==> config.mk <==
export PLATFORM = asap7
export DESIGN_NAME = hazard_stall_ctrl
export DESIGN_NICKNAME = d
export VERILOG_FILES = /design/src/rtl/hazard_stall_ctrl.sv
export SDC_FILE = /design/constraint.sdc
export NUM_CORES = 1
export LEC_CHECK = 0
export BUFFER_PORTS_ARGS = -buffer_cell BUFx2_ASAP7_75t_R
export CORE_MARGIN = 1.5
export CORE_UTILIZATION = 55
export CORNER = TC
export CTS_BUF_LIST = BUFx16f_ASAP7_75t_R
export DETAILED_ROUTE_END_ITERATION = 8
export PLACE_DENSITY_LB_ADDON = 0.15
export SYNTH_ARGS = -nofsm -noshare
export SYNTH_HDL_FRONTEND = slang
export SYNTH_SLANG_ARGS = --single-unit
==> constraint.sdc <==
# times in ps, capacitances in fF
create_clock -name CLK -period 390 [get_ports CLK]
set_input_delay 39 -clock CLK [delete_from_list [all_inputs] [get_ports CLK]]
set_output_delay 39 -clock CLK [all_outputs]
set_load 1 [all_outputs]
==> src/rtl/hazard_stall_ctrl.sv <==
// hazard_stall_ctrl
//   Pipeline interlock for a 5-stage MIPS-style core. It detects load-use
//   hazards and accesses to HI/LO while a multiply/divide is still running.
//   It stalls or flushes the front end, and counts the cycles in which the PC
//   was held.
//
// Ports
//   CLK              in   clock, all state on posedge
//   RST              in   synchronous active-high reset
//   ID_IR[31:0]      in   instruction in the IF/ID register
//   EX_memread       in   EX-stage instruction is a load
//   EX_rt[4:0]       in   destination register of the EX-stage load
//   EX_branch_taken  in   branch/jump resolved taken in EX
//   IF_write         out  IF/ID load enable
//   PC_write         out  PC load enable
//   ID_bubble        out  zero ID control bits going into ID/EX
//   IF_flush         out  load NOP into IF/ID
//   MD_busy          out  HI/LO result not yet available
//   stall_cycles     out  saturating count of cycles with PC_write=0
module hazard_stall_ctrl #(
  parameter int unsigned MUL_LAT = 4,
  parameter int unsigned DIV_LAT = 32
) (
  input  logic        CLK,
  input  logic        RST,
  input  logic [31:0] ID_IR,
  input  logic        EX_memread,
  input  logic [4:0]  EX_rt,
  input  logic        EX_branch_taken,
  output logic        IF_write,
  output logic        PC_write,
  output logic        ID_bubble,
  output logic        IF_flush,
  output logic        MD_busy,
  output logic [31:0] stall_cycles
);

  localparam logic [15:0] MulLat = MUL_LAT[15:0];
  localparam logic [15:0] DivLat = DIV_LAT[15:0];

  logic [15:0] r_md_cnt;
  logic [31:0] r_stall_cycles;
  // Set for the cycle after a load-use stall: the bubble is then in EX, so the
  // same load must not stall ID a second time.
  logic        r_lu_stalled;

  logic [5:0] w_op;
  logic [5:0] w_funct;
  logic [4:0] w_rs;
  logic [4:0] w_rt;
  logic       w_reads_rt;
  logic       w_is_mul;
  logic       w_is_div;
  logic       w_hilo_rd;
  logic       w_busy;
  logic       w_load_use;
  logic       w_md_hazard;
  logic       w_md_issue;
  logic       w_unused;

  assign w_op     = ID_IR[31:26];
  assign w_rs     = ID_IR[25:21];
  assign w_rt     = ID_IR[20:16];
  assign w_funct  = ID_IR[5:0];
  assign w_unused = ^ID_IR[15:6];

  assign w_reads_rt = (w_op == 6'h00) || (w_op == 6'h04) || (w_op == 6'h05) ||
                      (w_op == 6'h28) || (w_op == 6'h29) || (w_op == 6'h2B);

  assign w_is_mul  = (w_op == 6'h00) && ((w_funct == 6'h18) || (w_funct == 6'h19));
  assign w_is_div  = (w_op == 6'h00) && ((w_funct == 6'h1A) || (w_funct == 6'h1B));
  assign w_hilo_rd = (w_op == 6'h00) && ((w_funct == 6'h10) || (w_funct == 6'h12));

  assign w_busy = (r_md_cnt != 16'd0);

  assign w_load_use = EX_memread && (EX_rt != 5'd0) && !r_lu_stalled &&
                      ((EX_rt == w_rs) || (w_reads_rt && (EX_rt == w_rt)));

  assign w_md_hazard = w_busy && (w_is_mul || w_is_div || w_hilo_rd);

  // An md op can only issue in a normal cycle, so never while another is busy.
  assign w_md_issue = !EX_branch_taken && !w_load_use && !w_md_hazard &&
                      (w_is_mul || w_is_div);

  always_comb begin
    IF_write  = 1'b1;
    PC_write  = 1'b1;
    ID_bubble = 1'b0;
    IF_flush  = 1'b0;
    MD_busy   = w_busy;
    if (RST) begin
      ID_bubble = 1'b1;
      IF_flush  = 1'b1;
      MD_busy   = 1'b0;
    end else if (EX_branch_taken) begin
      ID_bubble = 1'b1;
      IF_flush  = 1'b1;
    end else if (w_load_use || w_md_hazard) begin
      IF_write  = 1'b0;
      PC_write  = 1'b0;
      ID_bubble = 1'b1;
    end
  end

  assign stall_cycles = r_stall_cycles;

  always_ff @(posedge CLK) begin
    if (RST) begin
      r_md_cnt       <= 16'd0;
      r_stall_cycles <= 32'd0;
      r_lu_stalled   <= 1'b0;
    end else begin
      if (w_md_issue) begin
        r_md_cnt <= w_is_div ? DivLat : MulLat;
      end else if (w_busy) begin
        r_md_cnt <= r_md_cnt - 16'd1;
      end
      if (!PC_write && (r_stall_cycles != 32'hFFFF_FFFF)) begin
        r_stall_cycles <= r_stall_cycles + 32'd1;
      end
      r_lu_stalled <= w_load_use && !EX_branch_taken;
    end
  end

endmodule

==> metrics.log, run 1 <==
[metrics] run status: complete, no violations
[metrics] CP max FO: 11
[metrics] overall fraction of global-route tracks in use: 0.0752
[metrics] area grow syn2layout: 17.2%
[metrics] placeable core region: 81.8 µm²
[metrics] element type at the critical path end: output pin
[metrics] number of storage elements in the synthesis netlist: 49
[metrics] cts repair resizes: 0
[metrics] Pre-antenna DRT Iters: 4
[metrics] GRT overflow: 0
[metrics] Die Footprint: 149 µm²
[metrics] post-synth cell types: 35
[metrics] post-route core utilization: 0.670
[metrics] starting utilization of the core area: 0.572
[metrics] min cycle time layout: around 370 ps
[metrics] layout cell share with drive strength beyond 1: 0.399
[metrics] number of buffers created by CTS: 5
[metrics] Setup crit start kind: flop
[metrics] average detailed-routed wire length per instance: 1.82 µm
[metrics] Mapped Area: 46.8 µm²
[metrics] number of max-capacitance violations reported: 0
[metrics] Residual DRC: 0
[metrics] area share of the leading cell type in the synthesized netlist: 0.306
[metrics] critical path cell sequence: AND4x1 -> AND5x2 -> OR3x1 -> AND3x1 -> NAND2x1 -> BUFx2
[metrics] leakage component of the power: 50.3 nW
[metrics] cell family with most CP delay: simple AND/OR/NAND/NOR gates
[metrics] worst hold margin: about 24 ps
[metrics] Routability Congestion: 0.550
[metrics] highest clock rate: 2.70 GHz
[metrics] detailed-routed wire length on M3: around 460 µm
[metrics] n_diodes: 0
[metrics] final-report max-slew violation count: 0
[metrics] worst clock skew: 3.36 ps
[metrics] number of nets at the end of the flow: 486
[metrics] Ys Warns: 1
[metrics] Max rail drop VDD: 0.00488 V
[metrics] Die Span X: between 10 and 15 µm
[metrics] average vias per placed instance: ~7.0
[metrics] HPWL after DPL: around 730 µm
[metrics] Setup Crit Path Kind: flop to output pin
[metrics] via count of the first global-routing pass: about 3,400
[metrics] root buffer cell: BUFx16f
[metrics] Post-CTS Setup Inserts: 0
[metrics] total clock sinks: 49
[metrics] Crit path required time: 351 ps
[metrics] RSZ-0062 raised after global routing: no
[metrics] vias: 3,577
[metrics] Hold Buf Count CTS: 0
[metrics] setup violation total in the final timing report: 0
[metrics] actual slew at the worst max-slew pin: 177 ps
[metrics] worst path bufs/invs: 1
[metrics] most frequent cells in the layout: BUFx2 (67), DFFHQNx1 (49), INVx1 (44)
[metrics] total wirelength of the detailed-routed design: slightly above 900 µm
[metrics] sum of negative setup slack: 0 ps
[metrics] clock slew seen by the registers of the worst setup and hold paths: 14 ps
[metrics] ranking of synthesized cells by area: DFFHQNx1 (31%), XNOR2x2 (5.8%), OA21x2 (5.5%)
[metrics] Avg Inst Size Synth: 0.123 µm²
[metrics] Detailed Route Iter0 Violations: 100
[metrics] length of routed wiring on M2: 351 µm
[metrics] final critical-path share of the clock period: 0.950
[metrics] H-tree depth: 2
[metrics] first-pass GRT wire length: 1.51 mm
[metrics] syn nets: 420
[metrics] pin count of the biggest net entering global routing: 39
[metrics] most common library cell in the layout ignoring fill and taps: BUFx2
[metrics] Seq/Total Area, Yosys: 0.306
[metrics] Die Y-Extent: around 12 µm
[metrics] power per standard cell area: 9830 mW/mm²
[metrics] detailed-routed wire length on M4: 81 µm
[metrics] critical path arrival: 331 ps
[metrics] Clock Latency Late Sink: 42 ps
[metrics] buffer depth of the longest clock path: 2
[metrics] count of nets left with antenna violations after detail routing: 0
[metrics] Port Buffer Count: 67
[metrics] clock tree from TritonCTS: built
[metrics] cell type with the highest aggregate area in the netlist: DFFHQNx1
[metrics] row count: 33
[metrics] Max stage delay cell, worst path: DFFHQNx1
[metrics] gate count after technology mapping: 379
[metrics] largest stage delay on the critical path: roughly 64 ps
[metrics] IO Count: 78
[metrics] worst-case headroom to the max-slew limit: 0.445
[metrics] number of hold-slack violations in the final timing report: 0
[metrics] worst hold-check path type: input port to flop
==> cells in the mapped netlist <==
cell type,instances
BUFx6f,1
AND3x1,28
AO221x1,1
OAI21x1,8
AND2x2,19
AND5x2,1
AND5x1,7
OR5x1,3
XOR2x2,7
OR2x2,7
OR3x1,19
INVx6,1
AOI221x1,3
NOR2x2,1
BUFx2,13
OA31x2,3
AND4x1,14
INVx1,43
DFFHQNx1,49
INVx2,1
AOI211x1,2
NOR3x1,5
AOI21x1,6
BUFx3,4
AO21x1,21
OA211x2,8
XNOR2x2,17
NAND2x1,13
AO31x2,1
NAND3x1,4
OA21x2,25
NOR2x1,23
AND3x2,2
OR4x1,18
BUFx4f,1
==> power breakdown <==
group	switching (W)	internal [W]	leakage [nW]	total (W)
combinational	0.0000825	0.000105	36.8	0.000187
clock	0.0000578	0.0000908	2.71	0.000149
sequential	0.0000163	0.000186	10.8	0.000203
==> cell type report <==
class,count,area [µm²]
clock buffers,5,1.60
clock inverters,3,0.175
fillers,452,27.0
inverters,45,2.06
multi-input cells,266,28.9
flip-flops and latches,49,14.3
well taps,66,1.92
repair buffers,78,5.90
==> sequential cells by signal, summed over array words and instances (netlist names) <==
| register | cells |
|---|---|
| r_lu_stalled | 1 |
| r_md_cnt | 16 |
| stall_cycles | 32 |
==> kinds of logic after synthesis <==
family	count (synthesis)	share of synthesized area
simple gates	164	0.343
compound gates	78	0.191
buf+inv	64	0.0773
flops	49	0.306
xor+xnor	24	0.0823
==> worst min-delay path, delay by kind of cell <==
kind / cells / cell delay (ps)
buffers and inverters: 1 / 15
AO/OA/AOI/OAI: 1 / 8
AND/OR/NAND/NOR: 1 / 16
==> metal layers <==
metal	up-vias	global-route usage	part of all wire
M7	-	0	0
M6	0	0	0
M5	0	0.0214	0.041
M4	43	0.0287	0.087
M3	191	0.160	0.49
M2	1884	0.154	0.38
M1	1459	-	-
==> worst paths after layout <==
kind | start | to | slack [ps] | cells after the start
max | r_md_cnt[7]$_SDFFE_PP0P_ | ID_bubble | 20 | 6
min | ID_IR[1] | r_md_cnt[2]$_SDFFE_PP0P_ | 24 | 3
max reg2reg | r_md_cnt[7]$_SDFFE_PP0P_ | r_md_cnt[4]$_SDFFE_PP0P_ | 37 | 7
min reg2reg | stall_cycles[14]$_SDFFE_PP0P_ | stall_cycles[14]$_SDFFE_PP0P_ | 57 | 1
==> stage by stage <==
| step | setup WS [ps] | total power [W] | std cells | cell area [µm²] |
|---|---|---|---|---|
| 2_1_floorplan | 37.1 | 0.000373 | 379 | 46.8 |
| 3_3_place_gp | 45.2 | 0.000392 | 504 | 53.0 |
| 4_1_cts | 19.3 | 0.000540 | 512 | 54.8 |
| 5_1_grt | 8.16 | 0.000552 | 512 | 54.8 |
| 6_report | 19.6 | 0.000539 | 512 | 54.8 |
| 3_5_place_dp | 41.8 | 0.000394 | 504 | 53.0 |
Note: power is estimated with default switching activity, not from simulation.
==> inputs of run 2 (changes only) <==
--- a/config.mk
+++ b/config.mk
@@ -6,10 +6,11 @@
 export NUM_CORES = 1
 export LEC_CHECK = 0
 export BUFFER_PORTS_ARGS = -buffer_cell BUFx2_ASAP7_75t_R
-export CORE_MARGIN = 1.5
+export CORE_MARGIN = 2
 export CORE_UTILIZATION = 55
 export CORNER = TC
 export CTS_BUF_LIST = BUFx16f_ASAP7_75t_R
+export CTS_CLUSTER_SIZE = 25
 export DETAILED_ROUTE_END_ITERATION = 8
 export PLACE_DENSITY_LB_ADDON = 0.15
 export SYNTH_ARGS = -nofsm -noshare
==> run 2 against run 1 <==
Compared with the run above:
- fmax decreased by 0.92%
- cell area increased by 1.9%
- critical path type unchanged
- sequential power about the same
- total power increased by 9.9%
==> metrics.log, run 2 (same netlist as run 1, synthesis figures left out) <==
[metrics] run status: complete, no violations
[metrics] max FFs per register: 32 (unchanged)
[metrics] CP max FO: 11 (unchanged)
[metrics] Die Y-Extent: 13.2 µm (+8.2%)
[metrics] clock slew seen by the registers of the worst setup and hold paths: 12 ps (about the same)
[metrics] average detailed-routed wire length per instance: 1.90 µm (+4.6%)
[metrics] Routability Congestion: 0.559 (+1.6%)
[metrics] instance area after placement: 53.3 µm² (+0.44%)
[metrics] most common library cell in the layout ignoring fill and taps: BUFx2
[metrics] most frequent cells in the layout: BUFx2 (67), DFFHQNx1 (49), INVx1 (43)
[metrics] H-tree depth: 2 (unchanged)
[metrics] clock tree from TritonCTS: built
[metrics] Setup crit start kind: flop
[metrics] critical path cell sequence: AND4x1 -> AND5x2 -> OR3x1 -> AND3x1 -> NAND2x1 -> BUFx2
[metrics] sum of negative setup slack: 0 ps (unchanged)
[metrics] endpoint of the worst hold-timing path: r_md_cnt[2]$_SDFFE_PP0P_
[metrics] Detailed Route Iter0 Violations: 96 (-4.0%)
[metrics] Worst Reg2Reg Path Length in Cells: 7 (unchanged)
[metrics] FF-to-FF End: stall_cycles[15]$_SDFFE_PP0P_
[metrics] layout cell share with drive strength beyond 1: 0.404 (+0.00491)
[metrics] number of buffers created by CTS: 5 (unchanged)
[metrics] area grow syn2layout: 19.4%
[metrics] Port Buffer Count: 67 (unchanged)
[metrics] root buffer cell: BUFx16f
[metrics] Setup Crit Path Kind: flop to output pin
[metrics] leakage component of the power: 52.3 nW (+4.0%)
[metrics] Filler Cells Inserted: 454 (+0.44%)
[metrics] Max stage delay cell, worst path: DFFHQNx1
[metrics] Die Footprint: 175 µm² (+17%)
[metrics] worst hold-check path type: input port to flop
[metrics] layer with the highest usage: M3
[metrics] number of cells traversed by the worst hold path: 3 (unchanged)
[metrics] number of max-capacitance violations reported: 0 (unchanged)
[metrics] critical path arrival: 335 ps (+3 ps)
[metrics] average vias per placed instance: 6.87 (-1.6%)
[metrics] Residual DRC: 0 (unchanged)
[metrics] area of all placed cells without fillers: 55.8 µm² (+1.9%)
[metrics] overall fraction of global-route tracks in use: 0.0679 (-0.00733)
[metrics] R2R Path Start: stall_cycles[0]$_SDFFE_PP0P_
[metrics] Min-Delay Startpoint: ID_IR[1]
[metrics] row count: 33 (unchanged)
[metrics] worst path bufs/invs: 1 (unchanged)
[metrics] count of nets left with antenna violations after detail routing: 0 (unchanged)
[metrics] M3 usage in global routing: 0.145 (-0.0151)
[metrics] IO Count: 78 (unchanged)
[metrics] HPWL after DPL: 770 µm (+5.6%)
[metrics] total wirelength of the detailed-routed design: 977 µm (+5.1%)
[metrics] Die Span X: 13.2 µm (+8.2%)
[metrics] cell family with most CP delay: simple AND/OR/NAND/NOR gates
[metrics] actual slew at the worst max-slew pin: 180 ps (+2.32 ps)
[metrics] worst-case headroom to the max-slew limit: 0.438 (-0.00726)
[metrics] buffer depth of the longest clock path: 2 (unchanged)
[metrics] Pre-antenna DRT Iters: 4 (unchanged)
[metrics] final-report max-slew violation count: 0 (unchanged)
[metrics] cell total after placement: 506 (+0.40%)
[metrics] min cycle time layout: 374 ps (+3.44 ps)
[metrics] Crit path required time: 351 ps (about the same)
[metrics] vias: 3,532 (-1.3%)
[metrics] setup violation total in the final timing report: 0 (unchanged)
[metrics] highest clock rate: 2.68 GHz (-0.92%)
[metrics] final critical-path share of the clock period: 0.959 (+0.00882)
[metrics] Layout Cells excl Fill: 514 (+0.39%)
[metrics] power per standard cell area: 10,600 mW/mm² (+7.9%)
[metrics] RSZ-0062 raised after global routing: no
[metrics] M2 global-route usage: 0.139 (-0.0151)
[metrics] worst clock skew: 3.18 ps (-0.179 ps)
[metrics] first-pass GRT wire length: 1.61 mm (+6.6%)
[metrics] total clock sinks: 49 (unchanged)
[metrics] Max rail drop VDD: 0.00311 V (-36%)
[metrics] GRT overflow: 0 (unchanged)
[metrics] placeable core region: 81.3 µm² (-0.59%)
[metrics] Hold Buf Count CTS: 0 (unchanged)
[metrics] Clock Latency Late Sink: 42 ps (about the same)
[metrics] element type at the critical path end: output pin
[metrics] number of nets at the end of the flow: 488 (+0.41%)
[metrics] register-to-register path setup slack: 28 ps (-9 ps)
[metrics] largest stage delay on the critical path: 63 ps (about the same)
[metrics] pin count of the biggest net entering global routing: 37 (-5.1%)
[metrics] n_diodes: 0 (unchanged)
[metrics] Global Route M4 Usage: 0.0260 (-0.00276)
[metrics] via count of the first global-routing pass: 3,350 (-1.6%)
[metrics] starting utilization of the core area: 0.575 (+0.00338)
[metrics] cts repair resizes: 0 (unchanged)
[metrics] number of hold-slack violations in the final timing report: 0 (unchanged)
[metrics] Post-CTS Setup Inserts: 0 (unchanged)
run 2: changes by cell type in the layout (fill, tap and decap cells not counted), sizes merged:
cell,change
BUF,+5
INV,-3
run 2: routing by layer:
metal	vias to the layer above	wire, µm
M7	-	0
M4	47	86
M6	0	0
M1	1463	-
M5	2	41
M2	1837	373
M3	183	476
run 2: cell type report:
cell class / instances / area (µm²) / area share
inverters: 45 / 2.06 / 0.0368
flip-flops and latches: 49 / 14.3 / 0.256
multi-input cells: 266 / 28.9 / 0.517
well taps: 66 / 1.92 / 0.0345
clock buffers: 8 / 2.57 / 0.0460
repair buffers: 80 / 6.14 / 0.110
run 2: worst min-delay path, delay by kind of cell:
kind	cells	cell delay, ps
AO/OA/AOI/OAI	1	8
buffers and inverters	1	15
AND/OR/NAND/NOR	1	16
run 2: report_power, final:
group	leakage [nW]	internal, W	switching (W)
clock network	4.09	0.000141	0.0000619
registers	10.8	0.000186	0.0000162
logic	37.5	0.000105	0.0000820
run 2: metrics by stage:
stage               total power, W   util  hold slack, ps  setup slack (ps)
global placement          0.000392  0.655            56.3              30.7
floorplan                 0.000373      -            48.9              37.1
detailed placement        0.000394  0.655            56.8              29.1
finish                    0.000592  0.687            24.7              16.2
CTS                       0.000594  0.687            23.4              14.4
global route              0.000608  0.687            24.2              5.77
run 2: worst max-delay path by stage:
| stage | from | endpoint | slack [ps] | cells after the start |
|---|---|---|---|---|
| global placement | stall_cycles[2]$_SDFFE_PP0P_ | stall_cycles[15]$_SDFFE_PP0P_ | 31 | 7 |
| global route | r_md_cnt[7]$_SDFFE_PP0P_ | ID_bubble | 6 | 6 |
| finish | r_md_cnt[7]$_SDFFE_PP0P_ | ID_bubble | 16 | 6 |
| CTS | r_md_cnt[7]$_SDFFE_PP0P_ | ID_bubble | 14 | 6 |
| detailed placement | stall_cycles[0]$_SDFFE_PP0P_ | stall_cycles[15]$_SDFFE_PP0P_ | 29 | 7 |
| floorplan | stall_cycles[4]$_SDFFE_PP0P_ | stall_cycles[25]$_SDFFE_PP0P_ | 37 | 7 |
==> inputs of run 3 (changes only) <==
--- a/config.mk
+++ b/config.mk
@@ -6,13 +6,14 @@
 export NUM_CORES = 1
 export LEC_CHECK = 0
 export BUFFER_PORTS_ARGS = -buffer_cell BUFx2_ASAP7_75t_R
+export CORE_ASPECT_RATIO = 0.9
 export CORE_MARGIN = 2
 export CORE_UTILIZATION = 55
 export CORNER = TC
 export CTS_BUF_LIST = BUFx16f_ASAP7_75t_R
 export CTS_CLUSTER_SIZE = 25
 export DETAILED_ROUTE_END_ITERATION = 8
-export PLACE_DENSITY_LB_ADDON = 0.15
+export PLACE_DENSITY = 0.79
 export SYNTH_ARGS = -nofsm -noshare
 export SYNTH_HDL_FRONTEND = slang
 export SYNTH_SLANG_ARGS = --single-unit
==> run 3 against run 2 <==
Compared with the run above:
- count of clock-buffer cells in the layout decreased by 3
- largest cell class unchanged
- register-to-register slack improved by 11 ps
- worst setup slack got worse by 0.68 ps
- cell area decreased by 1.9%
==> metrics.log, run 3 (same netlist as run 1, synthesis figures left out) <==
[metrics] run status: complete, no violations
[metrics] number of nets at the end of the flow: 487 (-0.20%)
[metrics] Setup crit start kind: flop
[metrics] vias: 3,682 (+4.2%)
[metrics] cell family with most CP delay: simple AND/OR/NAND/NOR gates
[metrics] Die Y-Extent: 12.7 µm (-3.6%)
[metrics] worst path bufs/invs: 1 (unchanged)
[metrics] buffer depth of the longest clock path: 2 (unchanged)
[metrics] power per standard cell area: 9890 mW/mm² (-6.8%)
[metrics] Die Footprint: 175 µm² (about the same)
[metrics] H-tree depth: 2 (unchanged)
[metrics] Detailed Route Iter0 Violations: 120 (+25%)
[metrics] critical path arrival: 336 ps (about the same)
[metrics] max FFs per register: 32 (unchanged)
[metrics] Max rail drop VDD: 0.00355 V (+14%)
[metrics] RSZ-0062 raised after global routing: no
[metrics] highest clock rate: 2.67 GHz (-0.18%)
[metrics] CP max FO: 11 (unchanged)
[metrics] setup violation total in the final timing report: 0 (unchanged)
[metrics] final-report max-slew violation count: 0 (unchanged)
[metrics] final setup slack of the worst path: 15.5 ps (-0.678 ps)
[metrics] Pre-antenna DRT Iters: 4 (unchanged)
[metrics] register-to-register path setup slack: 39 ps (+11 ps)
[metrics] count of nets left with antenna violations after detail routing: 0 (unchanged)
[metrics] pin count of the biggest net entering global routing: 39 (+5.4%)
[metrics] worst-case setup slack after placement: 39.7 ps (+10.6 ps)
[metrics] first-pass GRT wire length: 1.65 mm (+2.4%)
[metrics] number of max-capacitance violations reported: 0 (unchanged)
[metrics] worst clock skew: 4.37 ps (+1.19 ps)
[metrics] cts repair resizes: 0 (unchanged)
[metrics] area of all placed cells without fillers: 54.8 µm² (-1.9%)
[metrics] Filler Cells Inserted: 446 (-1.8%)
[metrics] instance area after placement: 53.0 µm² (-0.49%)
[metrics] cell total after placement: 501 (-0.99%)
[metrics] Residual DRC: 0 (unchanged)
[metrics] number of hold-slack violations in the final timing report: 0 (unchanged)
[metrics] number of buffers created by CTS: 5 (unchanged)
[metrics] number of cells traversed by the worst hold path: 3 (unchanged)
[metrics] clock slew seen by the registers of the worst setup and hold paths: 12 ps (about the same)
[metrics] most frequent cells in the layout: BUFx2 (67), DFFHQNx1 (49), INVx1 (44)
[metrics] leakage component of the power: 50.5 nW (-3.4%)
[metrics] starting utilization of the core area: 0.578 (+0.00291)
[metrics] clock tree from TritonCTS: built
[metrics] element type at the critical path end: output pin
[metrics] Setup Crit Path Kind: flop to output pin
[metrics] Layout Cells excl Fill: 509 (-0.97%)
[metrics] Worst Setup SP: r_md_cnt[7]$_SDFFE_PP0P_
[metrics] critical path cell sequence: AND4x1 -> AND5x2 -> OR3x1 -> AND3x1 -> NAND2x1 -> BUFx2
[metrics] root buffer cell: BUFx16f
[metrics] via count of the first global-routing pass: 3,418 (+2.0%)
[metrics] Crit path required time: 351 ps (about the same)
[metrics] worst hold-check path type: input port to flop
[metrics] worst hold margin: 26.6 ps (+1.95 ps)
[metrics] Min-Delay Startpoint: ID_IR[1]
[metrics] layout cell share with drive strength beyond 1: 0.400 (-0.00357)
[metrics] area grow syn2layout: 17.2%
[metrics] largest stage delay on the critical path: 64 ps (about the same)
[metrics] IO Count: 78 (unchanged)
[metrics] Routability Congestion: 0.588 (+5.1%)
[metrics] overall fraction of global-route tracks in use: 0.0698 (+0.00189)
[metrics] n_diodes: 0 (unchanged)
[metrics] min cycle time layout: 374 ps (+0.678 ps)
[metrics] final critical-path share of the clock period: 0.960 (+0.00174)
[metrics] GRT overflow: 0 (unchanged)
[metrics] average vias per placed instance: 7.23 (+5.3%)
[metrics] Clock Latency Late Sink: 42 ps (about the same)
[metrics] destination of the critical timing path: ID_bubble
[metrics] footprint of the flip-flops and latches: 14.3 µm² (unchanged)
[metrics] Die Span X: 13.7 µm (+3.8%)
[metrics] placeable core region: 80.9 µm² (-0.50%)
[metrics] total clock sinks: 49 (unchanged)
[metrics] Hold Buf Count CTS: 0 (unchanged)
[metrics] actual slew at the worst max-slew pin: 183 ps (+2.71 ps)
[metrics] total wirelength of the detailed-routed design: 1.03 mm (+5.6%)
[metrics] average detailed-routed wire length per instance: 2.03 µm (+6.7%)
[metrics] Port Buffer Count: 67 (unchanged)
[metrics] sum of negative setup slack: 0 ps (unchanged)
[metrics] area taken by multi-input logic gates: 28.9 µm² (unchanged)
[metrics] HPWL after DPL: 817 µm (+6.2%)
[metrics] count of cell instances traversed by the critical path: 6 (unchanged)
[metrics] FF-to-FF End: stall_cycles[13]$_SDFFE_PP0P_
[metrics] worst-case headroom to the max-slew limit: 0.430 (-0.00848)
[metrics] row count: 31 (-6.1%)
[metrics] Max stage delay cell, worst path: DFFHQNx1
[metrics] R2R Path Start: stall_cycles[2]$_SDFFE_PP0P_
[metrics] Worst Reg2Reg Path Length in Cells: 7 (unchanged)
[metrics] Post-CTS Setup Inserts: 0 (unchanged)
[metrics] most common library cell in the layout ignoring fill and taps: BUFx2
## run 3: changes by cell type in the layout (fill, tap and decap cells not counted)
cell	before	now
INVx1	43	44
INVx2	1	2
BUFx6f	2	1
BUFx16f	8	5
INVx3	0	1
## run 3: area by class of cell
cell class,instances,area share
multi-input cells,266,0.527
clock buffers,5,0.0293
well taps,62,0.0330
flip-flops and latches,49,0.261
inverters,45,0.0375
clock inverters,3,0.00319
repair buffers,79,0.109
## run 3: worst register-to-register path: stages (launching register included)
cell and delay, ps:
DFFHQNx1 60, OR5x1 56, OR4x1 45, OR4x1 48, BUFx3 34, OR2x2 38, AND3x1 34, AOI221x1 19
## run 3: worst min-delay path by stage
stage / slack [ps] / to
after detailed placement: 57 / stall_cycles[14]$_SDFFE_PP0P_
after global routing: 26 / r_md_cnt[2]$_SDFFE_PP0P_
after floorplan: 49 / r_md_cnt[2]$_SDFFE_PP0P_
final: 27 / r_md_cnt[2]$_SDFFE_PP0P_
after global placement: 56 / stall_cycles[14]$_SDFFE_PP0P_
after CTS: 25 / r_md_cnt[2]$_SDFFE_PP0P_
## run 3: through the flow
step / total power (W) / utilization
floorplan: 0.000373 / -
global placement: 0.000392 / 0.655
detailed placement: 0.000396 / 0.655
CTS: 0.000542 / 0.677
global route: 0.000556 / 0.677
finish: 0.000542 / 0.677
## run 3: power breakdown
part / switching (W) / internal [W]
sequential: 0.0000171 / 0.000186
clock: 0.0000577 / 0.0000908
combinational: 0.0000849 / 0.000105
total: 0.000160 / 0.000382
## run 3: metal layers
layer | track usage | up-vias | wire [µm]
M1 | - | 1461 | -
M2 | 0.153 | 1942 | 399
M3 | 0.135 | 248 | 473
M4 | 0.0328 | 31 | 129
M5 | 0.0173 | 0 | 30
M6 | 0 | 0 | 0
M7 | 0 | - | 0
